File: config.mk
export PLATFORM = ihp-sg13g2
export DESIGN_NAME = latch_mem_arbiter
export DESIGN_NICKNAME = d
export VERILOG_FILES = /design/src/rtl/latch_mem_arbiter.sv
export SDC_FILE = /design/constraint.sdc
export NUM_CORES = 1
export LEC_CHECK = 0
export BUFFER_PORTS_ARGS = -buffer_cell sg13g2_buf_2
export CORE_MARGIN = 18
export CORE_UTILIZATION = 44
export CTS_BUF_LIST = sg13g2_buf_8 sg13g2_buf_16
export DETAILED_ROUTE_END_ITERATION = 10
export GPL_TIMING_DRIVEN = 0
export HOLD_SLACK_MARGIN = 0.03
export PLACE_DENSITY_LB_ADDON = 0.12
export SYNTH_ARGS = -nofsm -noshare
export SYNTH_HDL_FRONTEND = slang
export SYNTH_SLANG_ARGS = --single-unit
File: constraint.sdc
create_clock -name clk -period 1.9 [get_ports clk]
set_input_delay 0.38 -clock clk [delete_from_list [all_inputs] [get_ports clk]]
set_output_delay 0.38 -clock clk [all_outputs]
set_load 0.02 [all_outputs]
File: src/rtl/latch_mem_arbiter.sv
// latch_mem_arbiter
// Two-master front end for the latch RAM. The TinyQV data port (host) and the
// APU sample fetcher share one latch_mem instance. One master owns the RAM
// port at a time. Every transaction is followed by at least one IDLE cycle with
// both strobes at 11, so the byte-cycle counter inside latch_mem restarts from
// zero before the next transaction.

module latch_mem_arbiter #(
   parameter int ADDR_BITS = 5
) (
   input  logic                 clk,
   input  logic                 rst,
   // TinyQV data port
   input  logic [ADDR_BITS-1:0] i_host_addr,
   input  logic [31:0]          i_host_data_in,
   input  logic [1:0]           i_host_write_n,
   input  logic [1:0]           i_host_read_n,
   output logic [31:0]          o_host_data_out,
   output logic                 o_host_data_ready,
   // APU sample fetcher
   input  logic                 i_apu_req,
   input  logic [ADDR_BITS-1:0] i_apu_addr,
   input  logic [1:0]           i_apu_size_n,
   output logic                 o_apu_ack,
   output logic [31:0]          o_apu_data,
   // latch_mem side
   output logic [ADDR_BITS-1:0] o_mem_addr,
   output logic [31:0]          o_mem_data_in,
   output logic [1:0]           o_mem_write_n,
   output logic [1:0]           o_mem_read_n,
   input  logic [31:0]          i_mem_data_out,
   input  logic                 i_mem_data_ready
);

   // Ownership of the RAM port
   localparam logic [1:0] ST_IDLE = 2'd0;
   localparam logic [1:0] ST_HOST = 2'd1;
   localparam logic [1:0] ST_APU  = 2'd2;

   logic [1:0]           r_state;
   logic                 r_last_apu;
   logic [ADDR_BITS-1:0] r_apu_addr;
   logic [1:0]           r_apu_size_n;
   logic                 r_apu_ack;
   logic [31:0]          r_apu_data;

   logic                 w_host_pending;
   logic                 w_grant_host;
   logic                 w_grant_apu;
   logic                 w_apu_done;
   logic [1:0]           w_apu_size_eff;
   logic [1:0]           w_next_state;

   // The host holds its strobe until ready, so any non-11 strobe is a live request
   assign w_host_pending = ((i_host_read_n & i_host_write_n) != 2'b11);

   // Round-robin arbitration; when both ask, whoever did not go last wins
   assign w_grant_host = (r_state == ST_IDLE) && w_host_pending &&
                         (!i_apu_req || r_last_apu);
   assign w_grant_apu  = (r_state == ST_IDLE) && i_apu_req &&
                         (!w_host_pending || !r_last_apu);

   // The 11 size code has no meaning for a read request, fall back to a byte
   assign w_apu_size_eff = (i_apu_size_n == 2'b11) ? 2'b00 : i_apu_size_n;

   // APU transactions cannot be aborted, so ready alone ends them
   assign w_apu_done = (r_state == ST_APU) && i_mem_data_ready;

   // Next owner of the RAM port; every exit goes through IDLE
   always_comb begin
      w_next_state = r_state;
      case (r_state)
         ST_IDLE: begin
            if (w_grant_apu) begin
               w_next_state = ST_APU;
            end else if (w_grant_host) begin
               w_next_state = ST_HOST;
            end
         end
         ST_HOST: begin
            if (i_mem_data_ready || !w_host_pending) begin
               w_next_state = ST_IDLE;
            end
         end
         ST_APU: begin
            if (i_mem_data_ready) begin
               w_next_state = ST_IDLE;
            end
         end
         default: begin
            w_next_state = ST_IDLE;
         end
      endcase
   end

   // State register plus the round-robin memory of who was granted last
   always_ff @(posedge clk or posedge rst) begin
      if (rst) begin
         r_state    <= ST_IDLE;
         r_last_apu <= 1'b0;
      end else begin
         r_state <= w_next_state;
         if (w_grant_apu) begin
            r_last_apu <= 1'b1;
         end else if (w_grant_host) begin
            r_last_apu <= 1'b0;
         end
      end
   end

   // APU address and size are captured at grant so the APU may move on afterwards
   always_ff @(posedge clk or posedge rst) begin
      if (rst) begin
         r_apu_addr   <= '0;
         r_apu_size_n <= 2'b00;
      end else if (w_grant_apu) begin
         r_apu_addr   <= i_apu_addr;
         r_apu_size_n <= w_apu_size_eff;
      end
   end

   // One-cycle ack with the read word held until the next completed APU read
   always_ff @(posedge clk or posedge rst) begin
      if (rst) begin
         r_apu_ack  <= 1'b0;
         r_apu_data <= '0;
      end else begin
         r_apu_ack <= w_apu_done;
         if (w_apu_done) begin
            r_apu_data <= i_mem_data_out;
         end
      end
   end

   // Steer the owner onto the RAM port; IDLE parks both strobes at 11
   always_comb begin
      o_mem_addr        = '0;
      o_mem_data_in     = '0;
      o_mem_write_n     = 2'b11;
      o_mem_read_n      = 2'b11;
      o_host_data_ready = 1'b0;
      case (r_state)
         ST_HOST: begin
            o_mem_addr        = i_host_addr;
            o_mem_data_in     = i_host_data_in;
            o_mem_write_n     = i_host_write_n;
            o_mem_read_n      = i_host_read_n;
            o_host_data_ready = i_mem_data_ready;
         end
         ST_APU: begin
            o_mem_addr   = r_apu_addr;
            o_mem_read_n = r_apu_size_n;
         end
         default: begin
            o_mem_write_n = 2'b11;
         end
      endcase
   end

   assign o_host_data_out = i_mem_data_out;
   assign o_apu_ack       = r_apu_ack;
   assign o_apu_data      = r_apu_data;

endmodule

==> results of run 1 <==
registers in the layout, summed over array words and instances, names as in the netlist:
name	count
r_apu_addr	5
r_apu_size_n	2
r_state	2
r_last_apu	1
o_apu_data	32
o_apu_ack	1
worst max path at each step:
stage                    start              to  slack [ps]  cells past startpoint
finish              r_state[0]   o_mem_addr[1]         340                      7
global route        r_state[0]   o_mem_addr[1]         230                      7
CTS                 r_state[0]   o_mem_addr[1]         330                      7
detailed placement  r_state[1]  o_apu_data[16]         510                      7
global placement           rst  o_apu_data[11]         210                      2
floorplan                  rst       o_apu_ack         560                      1
synth_stat cells:
| cell type | n |
|---|---|
| dfrbpq_1 | 43 |
| mux2_1 | 36 |
| buf_8 | 4 |
| nand4_1 | 1 |
| a221oi_1 | 1 |
| nand3_1 | 2 |
| nand2b_1 | 3 |
| buf_1 | 37 |
| a22oi_1 | 7 |
| nor2_1 | 2 |
| nor2b_1 | 4 |
| nor2b_2 | 1 |
| nand2_1 | 1 |
| and2_1 | 33 |
| o21ai_1 | 1 |
| a21oi_1 | 1 |
| inv_1 | 12 |
| nand2_2 | 1 |
| buf_4 | 1 |
| mux2_2 | 3 |
logic make-up after synthesis:
group,after synthesis
AO/OA/AOI/OAI,10
buffers and inverters,54
flip-flops,43
multiplexers,39
AND/OR/NAND/NOR,48
cell type report:
type	count	area, sq um	area share
clock buffers	9	212	0.0361
multi-input cells	97	1260	0.214
repair buffers	205	1830	0.312
flip-flops and latches	43	2110	0.358
plain buffers	42	377	0.0642
inverters	12	65.3	0.0111
clock inverters	5	27.2	0.00463
cells in the final DEF, fill, tap and decap left out, types with 2 or more instances in the layout:
cell / n
buf_2: 190
buf_1: 52
dfrbpq_1: 43
mux2_1: 36
and2_1: 33
inv_1: 17
buf_8: 13
a22oi_1: 7
nor2b_1: 4
nand2b_1: 3
mux2_2: 3
nor2_1: 2
nand3_1: 2
metrics by stage:
stage,setup WS [ps],power (mW),cells,util,hold slack (ps)
5_1_grt,232,4.46,413,0.700,327
6_report,339,4.25,413,0.700,314
3_3_place_gp,207,3.64,384,0.658,299
2_1_floorplan,562,2.96,194,-,282
4_1_cts,328,4.29,413,0.700,318
3_5_place_dp,508,3.69,399,0.671,309
routing by layer:
layer	vias to the layer above	GRT usage	wire, um
Metal5	-	0	0
Metal4	0	0	102
Metal3	15	0.134	4940
Metal2	866	0.198	5420
Metal1	1074	-	-
power by group through the flow:
stage / logic, mW / clock network [mW] / registers [mW]
2_1_floorplan: 0.823 / 0 / 2.13
3_3_place_gp: 1.67 / 0 / 1.96
3_5_place_dp: 1.73 / 0 / 1.96
4_1_cts: 1.73 / 0.597 / 1.96
5_1_grt: 1.84 / 0.633 / 1.98
6_report: 1.71 / 0.583 / 1.95
==> results.md, run 1 <==
* Outcome: complete, no violations
* Hold Path Depth at 1
* Worst path max stage delay at 230 ps
* Remaining antenna violation count at 0
* CTS tree: done
* Synth area leader: dfrbpq_1
* Clock Latency Late Sink at between 150 and 200 ps
* Filler instances at 413
* Total CTS buffers at 9
* Largest net degree at the start of global routing at 9
* Fmax at 641 MHz
* Post-Route Setup TNS at 0 ps
* Sw Pwr at 1.25 mW
* Synth Warn # at 1
* DR vias/cell at ~4.7
* Arr. time, crit path at 1180 ps
* Top Family by Delay on Critical Path: buffers and inverters
* RR Endpoint: o_apu_data[16]
* Synth top area cells: dfrbpq_1 55%, mux2_1 17%, and2_1 7.9%
* Switching power share of the total at 0.293
* Crit path buf inv count at 5
* DR DRC count at 0
* Synthesized cell area at ~3800 sq um
* Count of hold buffers inserted by post-cts repair at 0
* Initial Util at 0.453
* Final min period at about 1600 ps
* Pwr Density at 722 nW/um^2
* GPL Wtd Cong at 0.559
* Largest family of logic cells by synthesized area: multiplexers
* Xor-xnor portion of the synthesized cell area at 0
* Final Max Tran Viols at 0
* Worst-path clk slew at 30 ps
* Ant diodes at 0
* P_int at ~3 mW
* Die width at 129 um
* Initial DRC count at 98
* Global-route wire length before repair at approximately 15 mm
* RSZ-0062 raised after global routing: false
* Die area at between 15000 and 20000 sq um
* Min-delay src: o_apu_data[22]
* Post-synthesis sequential area ratio at 0.553
* Startpoint Class: register
* Worst endpoint required time at 1520 ps
* CP dominant cell by count: buf_1
* MaxCap Viol Count at 0
* Die height at about 130 um
* Clock skew at 1.81 ps
* Slowest cell on the critical path: dfrbpq_1
* Wirelength, routed at 10.5 mm
* Simple logic cell fraction of the synthesized area at 0.115
* Netlist cell types at 20
* Post-synthesis register bit count at 43
* Relative slew slack at 0.910
* CP max FO at 8
* First-pass DRT Iterations at 4
* Cells along the critical path: nor2b_1 -> buf_1 -> buf_1 -> buf_1 -> a22oi_1 -> inv_1 -> buf_2
* Setup crit end kind: output port
* Mapped Avg Cell Area at roughly 20 sq um
* Hpwl dp at 9.07 mm
* Leak pwr at 203 nW
* Cell count after synthesis at a little under 200
* Setup Fix Bufs, Post-CTS at 0
* I/O pin cnt at 191
* Share of cells above drive strength 1 at 0.506
* Core area at 8400 sq um
* Worst reg2reg path depth at 7
* WL/cell at 25.3 um
* Top cell type's share of synthesized area at 0.553
* CTS max path bufs at 2
* Hold Crit Class: register to register
* Grt total ovfl at 0
* Worst-Margin Slew at 225 ps
* # setup viols final at 0
* Final Cycle Share at 0.822
* Area after DPL at 5640 sq um
* Hold endpoint: o_apu_data[22]
* H-tree depth at 3
* Combinational share of power at 0.403
* Initial antenna violation count at 0
* Tapcell count at 0
* Area growth, synth to finish at 54.4%
* Clock share of power at 0.137
* All-Layer GR Usage at 0.0812
* Peak supply drop at 6.79 mV
* Cell area after layout at 5880 sq um
* Final Hold Viols at 0
* Rows at 24
* Nets at about 490
* Post-cts sizing count at 0
* Mux cell area share after synthesis at 0.187
* Vias in the first global route at 2066
* Synth Net Count at 278
* R2R Path Start: r_state[1]
* Clock root cell: buf_8
* Via count at 1955
* Setup slack, reg-to-reg at 510 ps
* Clock Sinks at 43
* Sequential share of power at 0.460
* PortBufs at 190
* Post-synthesis compound-gate area fraction at 0.0285
* Crit path kind: register to output port
* Max-fanout violation count at 0
No activity file was read; power rests on OpenSTA's default activity.
==> inputs of run 2 (changes only) <==
--- a/config.mk
+++ b/config.mk
@@ -5,9 +5,10 @@
 export SDC_FILE = /design/constraint.sdc
 export NUM_CORES = 1
 export LEC_CHECK = 0
+export ABC_AREA = 1
 export BUFFER_PORTS_ARGS = -buffer_cell sg13g2_buf_2
 export CORE_MARGIN = 18
-export CORE_UTILIZATION = 44
+export CORE_UTILIZATION = 41
 export CTS_BUF_LIST = sg13g2_buf_8 sg13g2_buf_16
 export DETAILED_ROUTE_END_ITERATION = 10
 export GPL_TIMING_DRIVEN = 0
==> constraint.sdc (replaced) <==
create_clock -name clk -period 1.6 [get_ports clk]
set_input_delay 0.32 -clock clk [delete_from_list [all_inputs] [get_ports clk]]
set_output_delay 0.32 -clock clk [all_outputs]
set_load 0.02 [all_outputs]
==> run 2 against run 1 <==
Net effect: register-to-register slack got worse by 240 ps; routed wire length increased by 4.9%; combinational power up 18%.
==> results.md, run 2 <==
* Outcome: complete, no violations
* Hold Path Depth at 2 (+1)
* Grt total ovfl at 0 (unchanged)
* Die height at 133 um (+3.4%)
* Wirelength, routed at 11.0 mm (+4.9%)
* Final Max Tran Viols at 0 (unchanged)
* Area growth, synth to finish at 53.7%
* Crit path kind: register to output port
* Clock Sinks at 43 (unchanged)
* Post-synthesis sequential area ratio at 0.542 (-0.0116)
* CP dominant cell by count: buf_1
* Clock root cell: buf_8
* RSZ-0062 raised after global routing: false
* Worst endpoint required time at 1280 ps (-240 ps)
* Total CTS buffers at 9 (unchanged)
* Non-filler cells in the finished layout at 442 (+7.0%)
* Die area at 17800 sq um (+6.9%)
* Power Total at 5.07 mW (+19%)
* Startpoint Class: register
* # setup viols final at 0 (unchanged)
* Setup crit end kind: output port
* Hold endpoint: r_apu_size_n[0]
* Peak supply drop at 7.21 mV (+6.2%)
* Worst hold slack at 288 ps (-25.7 ps)
* WL Metal2 at 6.42 mm (+19%)
* CTS tree: done
* Netlist cell types at 15 (-25%)
* Final min period at 1470 ps
* Hold Crit Class: register to register
* Mapped Avg Cell Area at 17.6 sq um (-10%)
* Worst-Margin Slew at 225 ps (+0.242 ps)
* Utilization of the core after routing at 0.652 (-0.0472)
* Final Cycle Share at 0.919
* Synth top area cells: dfrbpq_1 54%, mux2_1 15%, nor2b_1 8.2%
* Clock skew at 3.03 ps (+1.22 ps)
* Crit path buf inv count at 6 (+1)
* Leading register cell type out of synthesis: dfrbpq_1
* Post-placement cell count at 428 (+7.3%)
* CP max FO at 8 (unchanged)
* Leading cell types in the layout, fill and taps excluded: 191 x buf_2, 53 x buf_1, 43 x dfrbpq_1
* Leak pwr at 244 nW (+20%)
* WL/cell at 24.8 um (-2.0%)
* Final Hold Viols at 0 (unchanged)
* Arr. time, crit path at 1150 ps (-30 ps)
* Cell count after synthesis at 221 (+14%)
* Worst reg2reg path depth at 7 (unchanged)
* Post-Route Setup TNS at 0 ps (unchanged)
* Vias in the first global route at 2237 (+8.3%)
* Fmax at 680 MHz
* R2R Path Start: r_state[1]
* Metal3 WL at 4.53 mm (-8.3%)
* Synthesized cell area at 3890 sq um (+2.1%)
* Core area at 9160 sq um (+9.0%)
* RR Endpoint: o_apu_data[11]
* GPL Wtd Cong at 0.562 (+0.43%)
* DR DRC count at 0 (unchanged)
* Commonest non-fill, non-tap cell in the layout: buf_2
* Die width at 133 um (+3.4%)
* First-pass DRT Iterations at 4 (unchanged)
* PortBufs at 190 (unchanged)
* Initial DRC count at 73 (-26%)
* Top post-synthesis cells by count: 43 x dfrbpq_1, 37 x buf_1, 35 x nor2b_1
* Min-delay src: r_apu_size_n[0]
* Max-fanout violation count at 0 (unchanged)
* Remaining antenna violation count at 0 (unchanged)
* Post-synthesis register bit count at 43 (unchanged)
* DR vias/cell at 4.66 (-1.5%)
* Initial Util at 0.425 (-0.0286)
* Largest net degree at the start of global routing at 9 (unchanged)
* Initial antenna violation count at 0 (unchanged)
* Top-count cell post-synth: dfrbpq_1
* Pwr Density at 848 nW/um^2 (+17%)
* Setup slack, reg-to-reg at 270 ps (-240 ps)
* All-Layer GR Usage at 0.0818 (+0.000549)
* Slowest cell on the critical path: dfrbpq_1
* Share of cells above drive strength 1 at 0.473 (-0.0332)
* CTS max path bufs at 2 (unchanged)
* Tapcell count at 0 (unchanged)
* Worst path max stage delay at 220 ps (about the same)
* Rows at 25 (+4.2%)
* Setup Fix Bufs, Post-CTS at 0 (unchanged)
* Top cell type's share of synthesized area at 0.542 (-0.0116)
* Clock Latency Late Sink at 170 ps (about the same)
* Max reg flops at 32 (unchanged)
* Nets at 523 (+5.9%)
* Synth Net Count at 305 (+9.7%)
* Hpwl dp at 9.57 mm (+5.5%)
* Top Family by Delay on Critical Path: buffers and inverters
* Cells along the critical path: inv_4 -> nand2_1 -> buf_1 -> buf_2 -> buf_1 -> buf_1 -> nor2b_1 -> buf_2
* Ant diodes at 0 (unchanged)
* Worst-path clk slew at 30 ps (about the same)
* Global-route wire length before repair at 15.8 mm (+8.5%)
* Metal4 wire length at 10 um (-90%)
* Synth Warn # at 1 (unchanged)
* Relative slew slack at 0.910 (about the same)
* H-tree depth at 3 (unchanged)
* Count of hold buffers inserted by post-cts repair at 0 (unchanged)
* Via count at 2060 (+5.4%)
* Synth area leader: dfrbpq_1
* I/O pin cnt at 191 (unchanged)
* MaxCap Viol Count at 0 (unchanged)
-- run 2: changes by cell type in the layout (fill, tap and decap cells not counted), sizes merged, moves of 6 or more --
cell / previous run / this run
and2: 33 / 0
nor2b: 5 / 35
nand2: 2 / 28
mux2: 39 / 32
nand3: 2 / 9
o21ai: 1 / 7
-- run 2: what timing repair did --
action | CTS | global route
hold endpoints to repair | 0 | 0
setup endpoints to repair | 0 | 16
resized for setup | 0 | 1
-- run 2: cell families after synthesis --
kind of cell	after synthesis	share of synthesized area
AND/OR/NAND/NOR	80	0.174
buffers and inverters	57	0.113
flip-flops	43	0.542
multiplexers	32	0.149
AO/OA/AOI/OAI	9	0.0219
-- run 2: worst max path at each step --
| stage | startpoint | to | slack (ps) | depth (start not counted) |
|---|---|---|---|---|
| floorplan | rst | o_apu_ack | 320 | 1 |
| global placement | rst | o_apu_data[14] | -30 | 2 |
| detailed placement | i_mem_data_ready | o_apu_data[5] | 240 | 6 |
| CTS | r_state[1] | o_mem_data_in[28] | 60 | 8 |
| global route | r_state[1] | o_mem_data_in[28] | 20 | 8 |
| finish | r_state[1] | o_mem_data_in[19] | 130 | 8 |
-- run 2: per-stage QoR --
step / cell area [sq um] / setup slack, ps
after floorplan: 3890 / 322
after global placement: 5610 / -25.5
after detailed placement: 5740 / 237
after CTS: 5980 / 57.4
after global routing: 5980 / 21.2
final: 5980 / 129
-- run 2: worst reg2reg max path: cells and delay by family, from the launching register on --
family / cells / stage delay, ps
simple gates: 2 / 340
flops: 1 / 220
buf+inv: 4 / 450
mux: 1 / 210
-- run 2: layout make-up --
type	instances	area, sq um
fill	473	3180
sequential	43	2110
timing repair buffer	207	1850
multi-input combinational	121	1340
buffer	40	339
clock buffer	9	212
inverter	17	99.8
clock inverter	5	27.2
-- run 2: routing by layer --
metal / GRT usage / part of all wire
Metal2: 0.216 / 0.59
Metal3: 0.122 / 0.41
Metal4: 0 / 0.00091
Metal5: 0 / 0.00064
-- run 2: power by group --
| part | internal, mW | switching, mW | total, mW |
|---|---|---|---|
| clock | 0.423 | 0.274 | 0.697 |
| sequential | 2.18 | 0.172 | 2.35 |
| combinational | 0.909 | 1.11 | 2.02 |
| total | 3.51 | 1.56 | 5.07 |
==> inputs of run 3 (changes only) <==
--- a/config.mk
+++ b/config.mk
@@ -14,6 +14,7 @@
 export GPL_TIMING_DRIVEN = 0
 export HOLD_SLACK_MARGIN = 0.03
 export PLACE_DENSITY_LB_ADDON = 0.12
+export RECOVER_POWER = 25
 export SYNTH_ARGS = -nofsm -noshare
 export SYNTH_HDL_FRONTEND = slang
 export SYNTH_SLANG_ARGS = --single-unit
==> run 3 against run 2 <==
Net effect: maximum frequency up 0.29%; count of clock-buffer cells in the layout unchanged; cell count did not move; global-route usage unchanged; clock skew about the same; first-iteration DRC count up 9.6%; register-to-register slack is essentially flat; routed wire length decreased by 0.29%; design area decreased by 0.76%; die area did not move; clock power barely moved; largest cell class unchanged; highest routed layer unchanged.
==> results.md, run 3 (same netlist as run 2, synthesis figures left out) <==
* Outcome: complete, no violations
* Leading cell types in the layout, fill and taps excluded: 166 x buf_2, 78 x buf_1, 43 x dfrbpq_1
* Die area at 17800 sq um (unchanged)
* RR Endpoint: o_apu_data[11]
* Total CTS buffers at 9 (unchanged)
* CP max FO at 8 (unchanged)
* Vias in the first global route at 2237 (unchanged)
* Clock share of power at 0.139 (+0.002)
* Hpwl dp at 9.57 mm (unchanged)
* # setup viols final at 0 (unchanged)
* First-pass DRT Iterations at 4 (unchanged)
* DR vias/cell at 4.64 (-0.34%)
* Max reg flops at 32 (unchanged)
* Worst reg2reg path depth at 7 (unchanged)
* Slowest cell on the critical path: dfrbpq_1
* Fin worst setup slack at 133 ps (+4.21 ps)
* Clock Latency Late Sink at 170 ps (about the same)
* Area growth, synth to finish at 52.5%
* Core area at 9160 sq um (unchanged)
* Final min period at 1470 ps (-4.21 ps)
* Utilization of the core after routing at 0.648 (-0.00495)
* Combinational share of power at 0.392 (-0.007)
* Rows at 25 (unchanged)
* WL/cell at 24.7 um (-0.29%)
* Hold Crit Class: register to register
* Final Cycle Share at 0.917 (-0.00263)
* Worst hold slack at 288 ps (-0.0500 ps)
* Die width at 133 um (unchanged)
* P_int at 3.45 mW (-1.7%)
* Metal4 wire length at 10 um (unchanged)
* Remaining antenna violation count at 0 (unchanged)
* Arr. time, crit path at 1150 ps (about the same)
* MaxCap Viol Count at 0 (unchanged)
* Clock Sinks at 43 (unchanged)
* Worst path max stage delay at 210 ps (about the same)
* R2R Path Start: r_state[1]
* Wirelength, routed at 10.9 mm (-0.29%)
* H-tree depth at 3 (unchanged)
* Setup crit end kind: output port
* Initial Util at 0.425 (unchanged)
* Die height at 133 um (unchanged)
* Worst-path clk slew at 30 ps (about the same)
* GPL Wtd Cong at 0.562 (unchanged)
* Crit path kind: register to output port
* CTS max path bufs at 2 (unchanged)
* Peak supply drop at 7.15 mV (-0.81%)
* Cell area after layout at 5930 sq um (-0.76%)
* DR DRC count at 0 (unchanged)
* Pre-CTS setup slack at 237 ps (unchanged)
* CP dominant cell by count: buf_1
* Leak pwr at 243 nW (-0.59%)
* Via count at 2053 (-0.34%)
* Post-placement cell count at 428 (unchanged)
* Sequential share of power at 0.469 (+0.005)
* Grt total ovfl at 0 (unchanged)
* Pwr Density at 844 nW/um^2 (-0.57%)
* Ant diodes at 0 (unchanged)
* Worst endpoint required time at 1280 ps (about the same)
* I/O pin cnt at 191 (unchanged)
* Clock skew at 3.13 ps (+0.104 ps)
* Tapcell count at 0 (unchanged)
* Largest net degree at the start of global routing at 9 (unchanged)
* Final Hold Viols at 0 (unchanged)
* CTS tree: done
* Non-filler cells in the finished layout at 442 (unchanged)
* Uppermost layer routed: Metal5
* Initial DRC count at 80 (+9.6%)
* WL Metal2 at 6.40 mm (-0.36%)
* Area after DPL at 5740 sq um (unchanged)
* Crit path buf inv count at 6 (unchanged)
* Max-fanout violation count at 0 (unchanged)
* Commonest non-fill, non-tap cell in the layout: buf_2
* Post-cts sizing count at 0 (unchanged)
* Worst-Margin Slew at 226 ps (+0.769 ps)
* Post-Route Setup TNS at 0 ps (unchanged)
* Hold Path Depth at 2 (unchanged)
* Switching power share of the total at 0.310 (+0.00260)
* Clock root cell: buf_8
* RSZ-0062 raised after global routing: false
* Hold endpoint: r_apu_size_n[0]
* Min-delay src: r_apu_size_n[0]
* CP startpoint: r_state[1]
* Setup Fix Bufs, Post-CTS at 0 (unchanged)
* Cells along the critical path: inv_4 -> nand2_1 -> buf_1 -> buf_2 -> buf_1 -> buf_1 -> nor2b_1 -> buf_2
* Share of cells above drive strength 1 at 0.416 (-0.0566)
* Crit path depth at 8 (unchanged)
* Startpoint Class: register
* Top Family by Delay on Critical Path: buffers and inverters
* Relative slew slack at 0.910 (about the same)
* Final Max Tran Viols at 0 (unchanged)
* Power Total at 5.01 mW (-1.3%)
* Nets at 523 (unchanged)
* PortBufs at 190 (unchanged)
* All-Layer GR Usage at 0.0818 (unchanged)
* Global-route wire length before repair at 15.8 mm (unchanged)
* Sw Pwr at 1.55 mW (-0.49%)
* Count of hold buffers inserted by post-cts repair at 0 (unchanged)
* Initial antenna violation count at 0 (unchanged)
* Metal3 WL at 4.52 mm (-0.22%)
* Setup slack, reg-to-reg at 270 ps (about the same)
* Fmax at 682 MHz (+0.29%)
==> run 3: cell types whose count changed in the layout (fill, tap and decap cells not counted) <==
| cell | previous run | this run |
|---|---|---|
| buf_1 | 53 | 78 |
| buf_2 | 191 | 166 |
==> run 3: worst max-delay path by stage <==
| stage | endpoint |
|---|---|
| 2_1_floorplan | o_apu_ack |
| 3_3_place_gp | o_apu_data[14] |
| 3_5_place_dp | o_apu_data[5] |
| 4_1_cts | o_mem_data_in[28] |
| 5_1_grt | o_mem_data_in[28] |
| 6_report | o_mem_data_in[19] |
==> run 3: final cells by class <==
type | count | area [sq um]
plain buffers | 40 | 339
multi-input cells | 121 | 1340
fillers | 490 | 3230
clock inverters | 5 | 27.2
flip-flops and latches | 43 | 2110
inverters | 17 | 99.8
repair buffers | 207 | 1800
clock buffers | 9 | 212
==> run 3: tightest hold or removal path, stage by stage, from the launching register on <==
cell,delay [ps]
dfrbpq_1,180
nand2_1,40
nand2_1,40
==> run 3: layer usage <==
layer / track usage / vias up
Metal1: - / 1144
Metal2: 0.216 / 901
Metal3: 0.122 / 6
Metal4: 0 / 2
Metal5: 0 / -
==> run 3: power groups by stage <==
| stage | Sequential [mW] | Clock, mW | Combinational, mW |
|---|---|---|---|
| final | 2.35 | 0.696 | 1.96 |
| after detailed placement | 2.36 | 0 | 2.04 |
| after global placement | 2.35 | 0 | 1.96 |
| after global routing | 2.39 | 0.747 | 2.13 |
| after floorplan | 2.56 | 0 | 0.944 |
| after CTS | 2.36 | 0.708 | 2.04 |
